--- config.mk ---
export PLATFORM = ihp-sg13g2
export DESIGN_NAME = mem_port_arbiter_flat
export DESIGN_NICKNAME = d
export VERILOG_FILES = /design/src/rtl/mem_port_arbiter_if.sv /design/src/rtl/mem_port_arbiter.sv /design/src/flat_wrapper.sv
export SDC_FILE = /design/constraint.sdc
export NUM_CORES = 1
export LEC_CHECK = 0
export ABC_AREA = 1
export BUFFER_PORTS_ARGS = -buffer_cell sg13g2_buf_2
export CORE_MARGIN = 24
export CORE_UTILIZATION = 25
export CTS_CLUSTER_SIZE = 8
export DETAILED_ROUTE_END_ITERATION = 16
export GPL_TIMING_DRIVEN = 0
export PLACE_DENSITY = 0.53
export REMOVE_ABC_BUFFERS = 1
export SYNTH_ARGS = -nofsm -noshare
export SYNTH_HDL_FRONTEND = slang
export SYNTH_SLANG_ARGS = --single-unit
--- constraint.sdc ---
create_clock -name clk -period 3.1 [get_ports clk]
set_input_delay 0.465 -clock clk [delete_from_list [all_inputs] [get_ports clk]]
set_output_delay 0.465 -clock clk [all_outputs]
set_load 0.05 [all_outputs]
--- src/rtl/mem_port_arbiter_if.sv ---
// mem_port_arbiter_if
// Bundles the two requester ports and the memory pins of mem_port_arbiter.
//   m0_*/m1_* : req, we, addr, wdata from each requester; rdata, ready back
//   mem_*     : we, addr, din toward the memory; dout from the memory
//   owner     : current grant (00 none, 01 master 0, 10 master 1)
// Modports:
//   slave  - the arbiter side
//   master - the requester side (both masters plus the owner indication)
//   memory - the memory side
interface mem_port_arbiter_if #(
  parameter int ADDR_W = 10,
  parameter int DATA_W = 32
);

  logic              m0_req;
  logic              m0_we;
  logic [ADDR_W-1:0] m0_addr;
  logic [DATA_W-1:0] m0_wdata;
  logic [DATA_W-1:0] m0_rdata;
  logic              m0_ready;

  logic              m1_req;
  logic              m1_we;
  logic [ADDR_W-1:0] m1_addr;
  logic [DATA_W-1:0] m1_wdata;
  logic [DATA_W-1:0] m1_rdata;
  logic              m1_ready;

  logic              mem_we;
  logic [ADDR_W-1:0] mem_addr;
  logic [DATA_W-1:0] mem_din;
  logic [DATA_W-1:0] mem_dout;

  logic [1:0]        owner;

  modport slave (
    input  m0_req, m0_we, m0_addr, m0_wdata,
    output m0_rdata, m0_ready,
    input  m1_req, m1_we, m1_addr, m1_wdata,
    output m1_rdata, m1_ready,
    output mem_we, mem_addr, mem_din,
    input  mem_dout,
    output owner
  );

  modport master (
    output m0_req, m0_we, m0_addr, m0_wdata,
    input  m0_rdata, m0_ready,
    output m1_req, m1_we, m1_addr, m1_wdata,
    input  m1_rdata, m1_ready,
    input  owner
  );

  modport memory (
    input  mem_we, mem_addr, mem_din,
    output mem_dout
  );

endinterface

--- src/rtl/mem_port_arbiter.sv ---
// mem_port_arbiter
// Two-master arbiter and sequencer for a single-port memory. Master 0 is the
// CPU path, master 1 a secondary requester (loader / debug / DMA). One access
// at a time runs through IDLE -> ACC -> RESP; read data is returned in a
// per-master register with a one-cycle ready pulse.
// Parameters:
//   ADDR_W  - word address width
//   DATA_W  - data width
//   MEM_LAT - cycles from address presented to mem_dout valid (1..3)
// Ports:
//   clk  - clock, rising edge
//   rst  - asynchronous active-high reset
//   bus  - mem_port_arbiter_if.slave: both requester ports, memory pins, owner
// Build option:
//   ARB_ROUND_ROBIN_EN - when defined, simultaneous requests alternate
//   between the masters; otherwise master 0 always wins.
module mem_port_arbiter #(
  parameter int ADDR_W  = 10,
  parameter int DATA_W  = 32,
  parameter int MEM_LAT = 1
) (
  input logic               clk,
  input logic               rst,
  mem_port_arbiter_if.slave bus
);

  typedef enum logic [1:0] {
    IDLE = 2'b00,
    ACC  = 2'b01,
    RESP = 2'b10
  } state_t;

  localparam logic [1:0] OWN_NONE = 2'b00;
  localparam logic [1:0] OWN_M0   = 2'b01;
  localparam logic [1:0] OWN_M1   = 2'b10;
  localparam logic [1:0] LAST_CNT = 2'(MEM_LAT - 1);

  state_t state;
  state_t next_state;

  // Transaction latched at grant time
  logic              sel;
  logic              lat_we;
  logic [ADDR_W-1:0] lat_addr;
  logic [1:0]        cnt;

  // Arbitration result
  logic              any_req;
  logic              grant_sel;
  logic              g_we;
  logic [ADDR_W-1:0] g_addr;
  logic [DATA_W-1:0] g_wdata;
  logic              acc_last;

  // Next values of the registered outputs
  logic              nxt_mem_we;
  logic [ADDR_W-1:0] nxt_mem_addr;
  logic [DATA_W-1:0] nxt_mem_din;
  logic [1:0]        nxt_owner;
  logic              nxt_m0_ready;
  logic              nxt_m1_ready;

  // Registered outputs
  logic              mem_we_q;
  logic [ADDR_W-1:0] mem_addr_q;
  logic [DATA_W-1:0] mem_din_q;
  logic [1:0]        owner_q;
  logic              m0_ready_q;
  logic              m1_ready_q;
  logic [DATA_W-1:0] m0_rdata_q;
  logic [DATA_W-1:0] m1_rdata_q;

  assign any_req = bus.m0_req | bus.m1_req;

`ifdef ARB_ROUND_ROBIN_EN
  // Most recently granted master; resetting to master 1 makes master 0 win
  // the first conflict.
  logic last;

  always_comb begin
    grant_sel = 1'b0;
    if (bus.m0_req && bus.m1_req) begin
      grant_sel = ~last;
    end else if (bus.m1_req) begin
      grant_sel = 1'b1;
    end
  end

  always_ff @(posedge clk or posedge rst) begin
    if (rst) begin
      last <= 1'b1;
    end else if (state == IDLE && any_req) begin
      last <= grant_sel;
    end
  end
`else
  // Master 1 only wins when master 0 is not asking.
  always_comb begin
    grant_sel = ~bus.m0_req & bus.m1_req;
  end
`endif

  always_comb begin
    g_we    = grant_sel ? bus.m1_we    : bus.m0_we;
    g_addr  = grant_sel ? bus.m1_addr  : bus.m0_addr;
    g_wdata = grant_sel ? bus.m1_wdata : bus.m0_wdata;
  end

  // Writes occupy a single ACC cycle whatever the memory latency is.
  assign acc_last = lat_we || (cnt == LAST_CNT);

  always_ff @(posedge clk or posedge rst) begin
    if (rst) begin
      state <= IDLE;
    end else begin
      state <= next_state;
    end
  end

  // Memory pins and ready flags are computed one cycle ahead and registered,
  // so nothing toward the memory is combinational from the request inputs.
  always_comb begin
    next_state   = state;
    nxt_mem_we   = 1'b0;
    nxt_mem_addr = '0;
    nxt_mem_din  = '0;
    nxt_owner    = OWN_NONE;
    nxt_m0_ready = 1'b0;
    nxt_m1_ready = 1'b0;
    case (state)
      IDLE: begin
        if (any_req) begin
          next_state   = ACC;
          nxt_mem_we   = g_we;
          nxt_mem_addr = g_addr;
          nxt_mem_din  = g_we ? g_wdata : '0;
          nxt_owner    = grant_sel ? OWN_M1 : OWN_M0;
        end
      end
      ACC: begin
        nxt_owner = owner_q;
        if (acc_last) begin
          next_state   = RESP;
          nxt_m0_ready = ~sel;
          nxt_m1_ready = sel;
        end else begin
          // Only reads stay in ACC for more than one cycle.
          nxt_mem_addr = lat_addr;
        end
      end
      RESP: begin
        next_state = IDLE;
      end
      default: begin
        next_state = IDLE;
      end
    endcase
  end

  always_ff @(posedge clk or posedge rst) begin
    if (rst) begin
      mem_we_q   <= 1'b0;
      mem_addr_q <= '0;
      mem_din_q  <= '0;
      owner_q    <= OWN_NONE;
      m0_ready_q <= 1'b0;
      m1_ready_q <= 1'b0;
      m0_rdata_q <= '0;
      m1_rdata_q <= '0;
      sel        <= 1'b0;
      lat_we     <= 1'b0;
      lat_addr   <= '0;
      cnt        <= '0;
    end else begin
      mem_we_q   <= nxt_mem_we;
      mem_addr_q <= nxt_mem_addr;
      mem_din_q  <= nxt_mem_din;
      owner_q    <= nxt_owner;
      m0_ready_q <= nxt_m0_ready;
      m1_ready_q <= nxt_m1_ready;
      if (state == IDLE && any_req) begin
        sel      <= grant_sel;
        lat_we   <= g_we;
        lat_addr <= g_addr;
        cnt      <= '0;
      end else if (state == ACC) begin
        cnt <= cnt + 2'd1;
        // mem_dout is valid on the last ACC edge of a read.
        if (acc_last && !lat_we) begin
          if (sel) begin
            m1_rdata_q <= bus.mem_dout;
          end else begin
            m0_rdata_q <= bus.mem_dout;
          end
        end
      end
    end
  end

  assign bus.mem_we   = mem_we_q;
  assign bus.mem_addr = mem_addr_q;
  assign bus.mem_din  = mem_din_q;
  assign bus.owner    = owner_q;
  assign bus.m0_ready = m0_ready_q;
  assign bus.m1_ready = m1_ready_q;
  assign bus.m0_rdata = m0_rdata_q;
  assign bus.m1_rdata = m1_rdata_q;

endmodule
--- src/flat_wrapper.sv ---
// flat-port wrapper written by rule: the top's interface ports become plain ports
module mem_port_arbiter_flat 
#(
  parameter int ADDR_W  = 10,
  parameter int DATA_W  = 32,
  parameter int MEM_LAT = 1
)
  (clk, rst, bus_m0_req, bus_m0_we, bus_m0_addr, bus_m0_wdata, bus_m0_rdata, bus_m0_ready, bus_m1_req, bus_m1_we, bus_m1_addr, bus_m1_wdata, bus_m1_rdata, bus_m1_ready, bus_mem_we, bus_mem_addr, bus_mem_din, bus_mem_dout, bus_owner);
  mem_port_arbiter_if #(.ADDR_W(ADDR_W), .DATA_W(DATA_W)) bus_i ();
  input logic clk;
  input logic rst;
  input wire logic [$bits(bus_i.m0_req)-1:0] bus_m0_req;
  input wire logic [$bits(bus_i.m0_we)-1:0] bus_m0_we;
  input wire logic [$bits(bus_i.m0_addr)-1:0] bus_m0_addr;
  input wire logic [$bits(bus_i.m0_wdata)-1:0] bus_m0_wdata;
  output wire logic [$bits(bus_i.m0_rdata)-1:0] bus_m0_rdata;
  output wire logic [$bits(bus_i.m0_ready)-1:0] bus_m0_ready;
  input wire logic [$bits(bus_i.m1_req)-1:0] bus_m1_req;
  input wire logic [$bits(bus_i.m1_we)-1:0] bus_m1_we;
  input wire logic [$bits(bus_i.m1_addr)-1:0] bus_m1_addr;
  input wire logic [$bits(bus_i.m1_wdata)-1:0] bus_m1_wdata;
  output wire logic [$bits(bus_i.m1_rdata)-1:0] bus_m1_rdata;
  output wire logic [$bits(bus_i.m1_ready)-1:0] bus_m1_ready;
  output wire logic [$bits(bus_i.mem_we)-1:0] bus_mem_we;
  output wire logic [$bits(bus_i.mem_addr)-1:0] bus_mem_addr;
  output wire logic [$bits(bus_i.mem_din)-1:0] bus_mem_din;
  input wire logic [$bits(bus_i.mem_dout)-1:0] bus_mem_dout;
  output wire logic [$bits(bus_i.owner)-1:0] bus_owner;
  assign bus_i.m0_req = bus_m0_req;
  assign bus_i.m0_we = bus_m0_we;
  assign bus_i.m0_addr = bus_m0_addr;
  assign bus_i.m0_wdata = bus_m0_wdata;
  assign bus_m0_rdata = bus_i.m0_rdata;
  assign bus_m0_ready = bus_i.m0_ready;
  assign bus_i.m1_req = bus_m1_req;
  assign bus_i.m1_we = bus_m1_we;
  assign bus_i.m1_addr = bus_m1_addr;
  assign bus_i.m1_wdata = bus_m1_wdata;
  assign bus_m1_rdata = bus_i.m1_rdata;
  assign bus_m1_ready = bus_i.m1_ready;
  assign bus_mem_we = bus_i.mem_we;
  assign bus_mem_addr = bus_i.mem_addr;
  assign bus_mem_din = bus_i.mem_din;
  assign bus_i.mem_dout = bus_mem_dout;
  assign bus_owner = bus_i.owner;
  mem_port_arbiter #(.ADDR_W(ADDR_W), .DATA_W(DATA_W), .MEM_LAT(MEM_LAT)) u_core (.clk(clk), .rst(rst), .bus(bus_i));
endmodule
; Yosys cells after proc, flatten, opt, wreduce, memory -nomap -nowiden
; Index checks and enable logic that the tools add are counted.
[word_totals]
regBits = 127
inputBits = 122
out_inout_bits = 111
elab_cells = 55
[op_classes]
add_sub_neg = 1
n_eq_ne = 3
n_mux = 23
n_bitwise = 5
reduce_logical = 10
[op_table]
columns = cell, n
row1 = 2-to-1 mux 32 bit, 4
row2 = 2-to-1 mux 10 bit, 3
row3 = case mux 10 bit (2 select lines), 1
row4 = 2-to-1 mux 2 bit, 6
row5 = case mux 2 bit (2 select lines), 2
row6 = AND reduction 4 bit, 2
row7 = 2-to-1 mux 1 bit, 7
row8 = zero test 2 bit, 2
row9 = "!= test 2 x 1 -> 1 bit, second input constant", 2
row10 = inverter 1 bit, 3
row11 = "adder 2 x 1 -> 2 bit, second input constant", 1
row12 = "equality test 2 x 1 -> 1 bit, second input constant", 1
row13 = logical AND 1 bit, 2
row14 = AND reduction 2 bit, 1
row15 = nonzero test 2 bit, 1
row16 = bitwise AND 1 bit, 1
row17 = zero test 1 bit, 1
row18 = logical OR 1 bit, 1
row19 = bitwise OR 1 bit, 1

; Longest topological paths before layout
; Gate-level depths: netlist (run 1).
[logic_depth]
ltp_word = 6
depth_mapped = 9
depth_no_buf = 7

; Worst setup path before layout (run 1)
; OpenSTA, ideal clock, no wires.
[synth_timing]
kind = input-to-reg
start = input bus_m0_req
end = register u_core.mem_din_q[13], in the netlist u_core.bus.mem_din[13]
setup_ps = 119
arrival_ps = 954
t_required_ps = 2981
setup_slack_ps = 2027
stages = 7
path_buffers = 3
path_cell_list = o21ai_1 -> buf_4 -> inv_2 -> nand2_1 -> buf_4 -> buf_8 -> nor2_2
[synth_via]
elab_chain_cells = 6
word_cells_on_any_way = 8
classes_between = mux (5) / bitwise (3)
[synth_lines]
columns = item, line_no
row1 = "start, declared", flat_wrapper.sv:12  ; input wire logic [$bits(bus_i.m0_req)-1:0] bus_m0_req;
row2 = inverter 1 bit, mem_port_arbiter.sv:99  ; grant_sel = ~bus.m0_req & bus.m1_req;
row3 = bitwise AND 1 bit, mem_port_arbiter.sv:99
row4 = 2-to-1 mux 32 bit or 2-to-1 mux 1 bit (tied branches), "mem_port_arbiter.sv:106, mem_port_arbiter.sv:104"
row5 = 2-to-1 mux 32 bit, mem_port_arbiter.sv:136  ; nxt_mem_din = g_we ? g_wdata : '0;
row6 = 2-to-1 mux 32 bit (*), mem_port_arbiter.sv:132  ; if (any_req) begin
row7 = 2-to-1 mux 32 bit (*), mem_port_arbiter.sv:130  ; case (state)
row8 = net u_core.nxt_mem_din[13], mem_port_arbiter.sv:58  ; logic [DATA_W-1:0] nxt_mem_din;
row9 = "end signal, assigned", mem_port_arbiter.sv:177  ; mem_din_q <= nxt_mem_din;
row10 = "end, declared", mem_port_arbiter.sv:66  ; logic [DATA_W-1:0] mem_din_q;
; Mark *: on every way through the listed nets, which the timed path passes. The rest lies on a longest branch.
; A chain may end at the register's enable or synchronous reset.

; Worst setup path in the final report (run 1)
[layout_timing]
start = register u_core.sel
end = register u_core.m0_rdata_q[27], in the netlist u_core.bus.m0_rdata[27]
[layout_via]
elab_chain_cells = 2
[layout_lines]
columns = item, line_no
row1 = "start, declared", mem_port_arbiter.sv:42  ; logic sel;
row2 = "start signal, assigned", mem_port_arbiter.sv:182  ; sel <= grant_sel;
row3 = inverter 1 bit, n/a
row4 = AND reduction 4 bit (no source line), n/a
row5 = "end signal, assigned", mem_port_arbiter.sv:193  ; m0_rdata_q <= bus.mem_dout;
row6 = "end, declared", mem_port_arbiter.sv:70  ; logic [DATA_W-1:0] m0_rdata_q;
; No other way between the ends.

==> metrics.json, run 1 <==
{
  "area.growth.synth_to_final": {"value": 36.4, "unit": "%"},
  "final_min_period_over_clock_period": {"value": 62.7, "unit": "%"},
  "p_comb_share": {"value": 30.7, "unit": "%"},
  "pin_count": {"value": 233},
  "initialDrtViolationCount": {"value": 262},
  "final_critical_path_required_period": {"value": 1.94, "unit": "ns"},
  "grt_max_degree": {"value": 17},
  "r2r_end": {"value": "u_core.bus.m0_rdata[27]$_DFFE_PP0P_"},
  "vdd_drop_max": {"value": 11.1, "unit": "mV"},
  "timing.hold.worst_path_depth": {"value": 3},
  "grt_pass1_wl": {"value": 43400, "unit": "um"},
  "cts.root.buffer_cell": {"value": "buf_8"},
  "postLayoutSetupSlackWorst": {"value": 1.16, "unit": "ns"},
  "place.gp.congestion": {"value": 0.583},
  "drt-pass1-iter-count": {"value": 4},
  "total_power": {"value": 7.85, "unit": "mW"},
  "postCtsHoldBufs": {"value": 0},
  "synth_warnings": {"value": 1},
  "crit_path_max_fanout": {"value": 8},
  "mostFrequentLayoutCells": {"value": "buf_2 (232), nand2_1 (197), dfrbpq_1 (127)"},
  "grt_pass1_vias": {"value": 5566},
  "die_w": {"value": 250, "unit": "um"},
  "tapCellCount": {"value": 0},
  "globalRouteOverflowTotal": {"value": 0},
  "final_common_cell": {"value": "buf_2"},
  "cts_max_path_buffers": {"value": 3},
  "switching_power": {"value": 2.58, "unit": "mW"},
  "grt_resource_usage_total": {"value": 6.41, "unit": "%"},
  "cts_inserted_buffers": {"value": 49},
  "cts_tree": {"value": "done"},
  "worst_setup_hold_path_clk_slew": {"value": 0.03, "unit": "ns"},
  "worstSkewPairLatency": {"value": 0.38, "unit": "ns"},
  "routed_antenna_nets": {"value": 0},
  "pwr-share-clk": {"value": 27.5, "unit": "%"},
  "start_util": {"value": 25.8, "unit": "%"},
  "worst_ep_arrival_time": {"value": 2.19, "unit": "ns"},
  "avgSynthCellArea": {"value": 17.5, "unit": "um^2"},
  "antenna_found_initial": {"value": 0},
  "tightestPinTransition": {"value": 0.265, "unit": "ns"},
  "slew_headroom": {"value": 89.4, "unit": "%"},
  "cts.htree.levels": {"value": 5},
  "number_of_max_slew_violations_in_the_final_report": {"value": 0},
  "power_density": {"value": 564, "unit": "nW/um^2"},
  "r2r-start": {"value": "u_core.sel$_DFFE_PP0P_"},
  "setup_violations": {"value": 0},
  "synth-seq-area-share": {"value": 60.9, "unit": "%"},
  "floorplan.die_area": {"value": 62500, "unit": "um^2"},
  "synth.distinct_cells": {"value": 19},
  "crit_start": {"value": "u_core.sel$_DFFE_PP0P_"},
  "post_syn_area": {"value": 10200, "unit": "um^2"},
  "drc": {"value": 0},
  "dp_slack": {"value": 1.02, "unit": "ns"},
  "drt-wirelength-per-cell": {"value": 33.1, "unit": "um"},
  "hold_viol": {"value": 0},
  "layout-drive-gt1-share": {"value": 32.7, "unit": "%"},
  "tritoncts_num_sinks": {"value": 127},
  "worst-r2r-cell-count": {"value": 11},
  "route.vias.total": {"value": 4979},
  "status": {"value": "complete, but fails checks"},
  "intPower": {"value": 5.26, "unit": "mW"},
  "buffer_count_from_post_cts_setup_fixing": {"value": 0},
  "setup.worst_path.start_class": {"value": "flop"},
  "cap_violations": {"value": 0},
  "drt_wl_total": {"value": 30300, "unit": "um"},
  "crit_required": {"value": 3.35, "unit": "ns"},
  "final_core_utilization": {"value": 35.1, "unit": "%"},
  "gate_count_after_technology_mapping": {"value": 584},
  "die_height": {"value": 250, "unit": "um"},
  "violations_in_the_final_reports": {"value": "max-fanout violations"},
  "place.detailed.hpwl": {"value": 24500, "unit": "um"},
  "timing.fmax": {"value": 514, "unit": "MHz"},
  "numPortBuffers": {"value": 232},
  "total_leakage_power": {"value": 1690, "unit": "nW"},
  "synth-seq-cells": {"value": 127},
  "drv_fanout": {"value": 1},
  "core_area": {"value": 39600, "unit": "um^2"},
  "critPathKind": {"value": "flop to flop"},
  "hp-class": {"value": "input port to flop"},
  "swShare": {"value": 32.9, "unit": "%"},
  "worstHoldStart": {"value": "bus_mem_dout[12]"},
  "end_kind": {"value": "flop"},
  "ctsResizeCount": {"value": 0},
  "routed_via_density": {"value": 5.45},
  "final_net_count": {"value": 1037},
  "min_to": {"value": "u_core.bus.m1_rdata[12]$_DFFE_PP0P_"},
  "reg2reg_slack": {"value": 1.16, "unit": "ns"},
  "timing.clock.skew": {"value": 0.0197, "unit": "ns"},
  "placement_rows": {"value": 52},
  "antenna-diode-count": {"value": 0},
  "power.share.sequential": {"value": 41.8, "unit": "%"},
  "rsz0062_at_grt": {"value": "no"}
}
## through the flow
stage	cell area (um^2)	hold WS [ns]	std cells	TNS, ns
final	13900	0.267	914	0
after global routing	13900	0.210	914	0
after CTS	13900	0.239	914	0
after detailed placement	12400	0.277	864	0
after global placement	11700	0.274	770	-176.48
after floorplan	9630	0.272	538	0
## worst max-delay path, stage by stage (launching register included)
cell      delay (ns)
dfrbpq_1        0.17
buf_1           0.17
buf_1           0.24
inv_2           0.05
buf_1           0.15
buf_1           0.20
nand3_1         0.08
buf_1           0.17
buf_1           0.24
buf_1           0.23
nand2_1         0.09
nand2_1         0.05
## sequential cells by signal, summed over array words and instances, names as in the netlist, 2 cells and up
signal	flops
u_core.bus.m0_rdata	32
u_core.bus.m1_rdata	32
u_core.bus.mem_addr	10
u_core.bus.mem_din	32
u_core.bus.owner	2
u_core.cnt	2
u_core.lat_addr	10
u_core.state	2
## cell usage after synthesis (all sizes together)
cell type / instances / area (um^2)
nand3: 2 / 18.1
inv: 22 / 123
nand2b: 1 / 9.07
nor3: 4 / 50.8
nor2b: 32 / 290
o21ai: 16 / 145
nand4: 64 / 697
dfrbpq: 127 / 6220
nand2: 199 / 1450
a21oi: 34 / 308
buf: 46 / 581
nor2: 37 / 312
## logic make-up after synthesis
logic type | count (synthesis) | share of synthesized area (%)
AND/OR/NAND/NOR | 339 | 27.7
flip-flops | 127 | 60.9
AO/OA/AOI/OAI | 50 | 4.44
buffers and inverters | 68 | 6.90
## power by group through the flow
stage | Sequential, mW | Combinational, mW | Clock (mW)
5_1_grt | 3.33 | 2.63 | 2.28
3_3_place_gp | 3.35 | 2.28 | 0
6_report | 3.28 | 2.41 | 2.16
3_5_place_dp | 3.29 | 2.46 | 0
4_1_cts | 3.28 | 2.47 | 2.19
2_1_floorplan | 4.19 | 0.580 | 0
## cell type report
class / count / area, um^2
Clock buffer: 49 / 1500
Clock inverter: 1 / 5.44
Fill cell: 2601 / 25700
Inverter: 22 / 123
Multi-Input combinational cell: 389 / 3280
Sequential cell: 127 / 6220
Timing Repair Buffer: 326 / 2790
## per-layer routing
metal | share of wire, % | vias up | wire length [um] | GRT usage, %
Metal1 | - | 2694 | - | -
Metal2 | 50 | 2255 | 15200 | 14.7
Metal3 | 49 | 30 | 14900 | 11.3
Metal5 | 0 | - | 0 | 0
Metal4 | 0.36 | 0 | 108 | 0
## worst max path at each step
stage,end,cells past startpoint
floorplan,u_core.bus.m0_rdata[0]$_DFFE_PP0P_,1
global placement,u_core.bus.m1_rdata[13]$_DFFE_PP0P_,5
detailed placement,u_core.bus.m0_rdata[9]$_DFFE_PP0P_,11
CTS,u_core.bus.m0_rdata[27]$_DFFE_PP0P_,11
global route,u_core.bus.m0_rdata[27]$_DFFE_PP0P_,11
finish,u_core.bus.m0_rdata[27]$_DFFE_PP0P_,11
(Power assumes the default switching activity.)
==> inputs of run 2 (changes only) <==
--- a/config.mk
+++ b/config.mk
@@ -12,7 +12,7 @@
 export CTS_CLUSTER_SIZE = 8
 export DETAILED_ROUTE_END_ITERATION = 16
 export GPL_TIMING_DRIVEN = 0
-export PLACE_DENSITY = 0.53
+export PLACE_DENSITY = 0.55
 export REMOVE_ABC_BUFFERS = 1
 export SYNTH_ARGS = -nofsm -noshare
 export SYNTH_HDL_FRONTEND = slang
==> constraint.sdc (replaced) <==
create_clock -name clk -period 1.65 [get_ports clk]
set_input_delay 0.2475 -clock clk [delete_from_list [all_inputs] [get_ports clk]]
set_output_delay 0.2475 -clock clk [all_outputs]
set_load 0.05 [all_outputs]
==> run 2 against run 1 <==
The flow still finishes with violations (max-fanout violations). Core utilization increased by 0.25 points. Maximum frequency rose by 33%. Via count fell by 0.14%. Hold slack worse by 0.21 ns. Flip-flop and latch count stayed put. Routed wire length shrank 1.7%. Power grew 89%. Largest power group unchanged. Critical path type unchanged. Global-route usage decreased by 0.12 points. Count of clock-buffer cells in the layout is the same. Clock power up 88%.
==> metrics.json, run 2 (synthesized netlist as in run 1, its figures left out) <==
{
  "status": {"value": "complete, but fails checks", "change": "unchanged"},
  "violations_in_the_final_reports": {"value": "max-fanout violations", "change": "unchanged"},
  "die_w": {"value": 250, "unit": "um", "change": "unchanged"},
  "power_density": {"value": 1060, "unit": "nW/um^2", "change": "was 564 nW/um^2"},
  "critPathKind": {"value": "flop to flop", "change": "unchanged"},
  "timing.clock.skew": {"value": 0.00562, "unit": "ns", "change": "was 0.0197 ns"},
  "worst_ep_arrival_time": {"value": 1.71, "unit": "ns", "change": "was 2.19 ns"},
  "area.growth.synth_to_final": {"value": 37.4, "unit": "%", "change": "was 36.4%"},
  "crit_path_max_fanout": {"value": 8, "change": "unchanged"},
  "postCtsHoldBufs": {"value": 0, "change": "unchanged"},
  "cap_violations": {"value": 0, "change": "unchanged"},
  "cp_max_stage_cell": {"value": "dfrbpq_1", "change": "was buf_1"},
  "mostFrequentLayoutCells": {"value": "buf_2 (243), nand2_1 (197), dfrbpq_1 (127)", "change": "was buf_2 (232), nand2_1 (197), dfrbpq_1 (127)"},
  "power.share.sequential": {"value": 41.8, "unit": "%", "change": "about the same"},
  "worstSkewPairLatency": {"value": 0.37, "unit": "ns", "change": "was 0.38 ns"},
  "routed_via_density": {"value": 5.41, "change": "was 5.45"},
  "setup_violations": {"value": 0, "change": "unchanged"},
  "r2r-start": {"value": "u_core.state[0]$_DFFE_PP0P_", "change": "was u_core.sel$_DFFE_PP0P_"},
  "routed_antenna_nets": {"value": 0, "change": "unchanged"},
  "cts_max_path_buffers": {"value": 3, "change": "unchanged"},
  "worstHoldStart": {"value": "bus_mem_dout[30]", "change": "was bus_mem_dout[12]"},
  "switching_power": {"value": 4.88, "unit": "mW", "change": "was 2.58 mW"},
  "cts_inserted_buffers": {"value": 49, "change": "unchanged"},
  "placement_rows": {"value": 52, "change": "unchanged"},
  "cts_tree": {"value": "done", "change": "unchanged"},
  "core_area": {"value": 39600, "unit": "um^2", "change": "unchanged"},
  "numPortBuffers": {"value": 232, "change": "unchanged"},
  "worst_setup_hold_path_clk_slew": {"value": 0.03, "unit": "ns", "change": "about the same"},
  "cts.root.buffer_cell": {"value": "buf_8", "change": "unchanged"},
  "hp-class": {"value": "input port to flop", "change": "unchanged"},
  "p_comb_share": {"value": 30.8, "unit": "%", "change": "was 30.7%"},
  "hold_viol": {"value": 0, "change": "unchanged"},
  "antenna-diode-count": {"value": 0, "change": "unchanged"},
  "grt_pass1_wl": {"value": 42900, "unit": "um", "change": "was 43,400 um"},
  "cp_num_buf_inv": {"value": 7, "change": "was 8"},
  "drc": {"value": 0, "change": "unchanged"},
  "crit_start": {"value": "u_core.state[0]$_DFFE_PP0P_", "change": "was u_core.sel$_DFFE_PP0P_"},
  "globalRouteOverflowTotal": {"value": 0, "change": "unchanged"},
  "vdd_drop_max": {"value": 16.2, "unit": "mV", "change": "was 11.1 mV"},
  "n_fill_cell": {"value": 2596, "change": "was 2,601"},
  "final_common_cell": {"value": "buf_2", "change": "unchanged"},
  "drt-pass1-iter-count": {"value": 4, "change": "unchanged"},
  "die_height": {"value": 250, "unit": "um", "change": "unchanged"},
  "pwr-share-clk": {"value": 27.4, "unit": "%", "change": "was 27.5%"},
  "tightestPinTransition": {"value": 0.273, "unit": "ns", "change": "was 0.265 ns"},
  "start_util": {"value": 25.8, "unit": "%", "change": "unchanged"},
  "intPower": {"value": 9.94, "unit": "mW", "change": "was 5.26 mW"},
  "tapCellCount": {"value": 0, "change": "unchanged"},
  "crit_required": {"value": 1.90, "unit": "ns", "change": "was 3.35 ns"},
  "grt_pass1_vias": {"value": 5593, "change": "was 5,566"},
  "tritoncts_num_sinks": {"value": 127, "change": "unchanged"},
  "top_delay_family_on_crit_path": {"value": "buffers and inverters", "change": "unchanged"},
  "swShare": {"value": 32.9, "unit": "%", "change": "about the same"},
  "grt_max_degree": {"value": 17, "change": "unchanged"},
  "drt-wirelength-per-cell": {"value": 32.4, "unit": "um", "change": "was 33.1 um"},
  "cts.htree.levels": {"value": 5, "change": "unchanged"},
  "place.gp.congestion": {"value": 0.579, "change": "was 0.583"},
  "total_leakage_power": {"value": 1680, "unit": "nW", "change": "was 1690 nW"},
  "timing.critical_path.mode_cell": {"value": "buf_2", "change": "was buf_1"},
  "path_cells": {"value": "inv_1, nor3_2, buf_2, buf_2, buf_4, nand3_1, buf_4, buf_2, buf_2, nand2_1, nand2_1", "change": "was buf_1, buf_1, inv_2, buf_1, buf_1, nand3_1, buf_1, buf_1, buf_1, nand2_1, nand2_1"},
  "drt_wl_total": {"value": 29800, "unit": "um", "change": "was 30,300 um"},
  "slew_headroom": {"value": 89.1, "unit": "%", "change": "was 89.4%"},
  "final_net_count": {"value": 1042, "change": "was 1,037"},
  "initialDrtViolationCount": {"value": 166, "change": "was 262"},
  "setup.worst_path.start_class": {"value": "flop", "change": "unchanged"},
  "route.vias.total": {"value": 4972, "change": "was 4,979"},
  "final_min_period_over_clock_period": {"value": 88.5, "unit": "%", "change": "was 62.7%"},
  "place.detailed.hpwl": {"value": 23800, "unit": "um", "change": "was 24,500 um"},
  "drv_fanout": {"value": 1, "change": "unchanged"},
  "final_critical_path_required_period": {"value": 1.46, "unit": "ns", "change": "was 1.94 ns"},
  "number_of_max_slew_violations_in_the_final_report": {"value": 0, "change": "unchanged"},
  "slowest_delay": {"value": 0.22, "unit": "ns", "change": "was 0.24 ns"},
  "grt_resource_usage_total": {"value": 6.29, "unit": "%", "change": "was 6.41%"},
  "antenna_found_initial": {"value": 0, "change": "unchanged"},
  "floorplan.die_area": {"value": 62500, "unit": "um^2", "change": "unchanged"},
  "rsz0062_at_grt": {"value": "no", "change": "unchanged"},
  "pin_count": {"value": 233, "change": "unchanged"},
  "total_power": {"value": 14.8, "unit": "mW", "change": "was 7.85 mW"},
  "end_kind": {"value": "flop", "change": "unchanged"},
  "timing.fmax": {"value": 685, "unit": "MHz", "change": "was 514 MHz"},
  "layout-drive-gt1-share": {"value": 34.4, "unit": "%", "change": "was 32.7%"},
  "final_core_utilization": {"value": 35.4, "unit": "%", "change": "was 35.1%"}
}
==> run 2: cell types whose count changed in the layout (fill, tap and decap cells not counted) <==
cell	change
buf_1	-12
buf_4	+6
buf_2	+11
==> run 2: final cells by class <==
class	instances	area (um^2)	share of cell area, %
clock inverters	1	5.44	0.0388
repair buffers	331	2890	20.6
inverters	22	123	0.880
flip-flops and latches	127	6220	44.4
clock buffers	49	1500	10.7
multi-input cells	389	3280	23.4
==> run 2: through the flow <==
step,worst slack (ns),instances,hold slack [ns],cell area [um^2],TNS (ns)
6_report,0.189,919,0.0581,14000,0
5_1_grt,0.0175,919,0.0303,14000,0
4_1_cts,0.0183,917,0.0273,14000,0
3_5_place_dp,-0.336,865,0.277,12400,-10.09
3_3_place_gp,-2.63,770,0.274,11700,-462.30
2_1_floorplan,-0.978,538,0.272,9630,-187.93
==> run 2: repair_timing <==
action | 4_1_cts | 5_1_grt
gates resized for setup | 14 | 5
pin swaps | 3 | 2
setup endpoints to repair | 52 | 46
setup buffers | 3 | 4
==> run 2: final timing paths <==
path / to / slack [ns] / cells after the start
max: u_core.bus.m1_rdata[19]$_DFFE_PP0P_ / 0.19 / 11
min: u_core.bus.m0_rdata[30]$_DFFE_PP0P_ / 0.06 / 3
max reg2reg: u_core.bus.m1_rdata[19]$_DFFE_PP0P_ / 0.19 / 11
min reg2reg: u_core.bus.m1_rdata[29]$_DFFE_PP0P_ / 0.28 / 2
max in group asynchronous: u_core.bus.mem_din[8]$_DFF_PP0_ / 0.60 / 6
min in group asynchronous: u_core.state[1]$_DFFE_PP0P_ / 0.45 / 4
==> run 2: tightest hold or removal path, cell delays in order <==
cell     delay, ns
buf_2         0.06
nand4_1       0.04
nand2_1       0.04
==> run 2: power groups by stage <==
| stage | Sequential [mW] | Combinational (mW) | Clock, mW |
|---|---|---|---|
| 2_1_floorplan | 7.86 | 1.09 | 0 |
| 3_3_place_gp | 6.31 | 4.25 | 0 |
| 3_5_place_dp | 6.21 | 4.59 | 0 |
| 4_1_cts | 6.19 | 4.64 | 4.12 |
| 5_1_grt | 6.28 | 4.96 | 4.28 |
| 6_report | 6.19 | 4.57 | 4.06 |
==> run 2: layer usage <==
| metal | track usage (%) | up-vias | wire (um) |
|---|---|---|---|
| Metal5 | 0 | - | 0 |
| Metal4 | 0 | 0 | 60 |
| Metal3 | 11.3 | 17 | 14900 |
| Metal2 | 14.1 | 2271 | 14800 |
| Metal1 | - | 2684 | - |
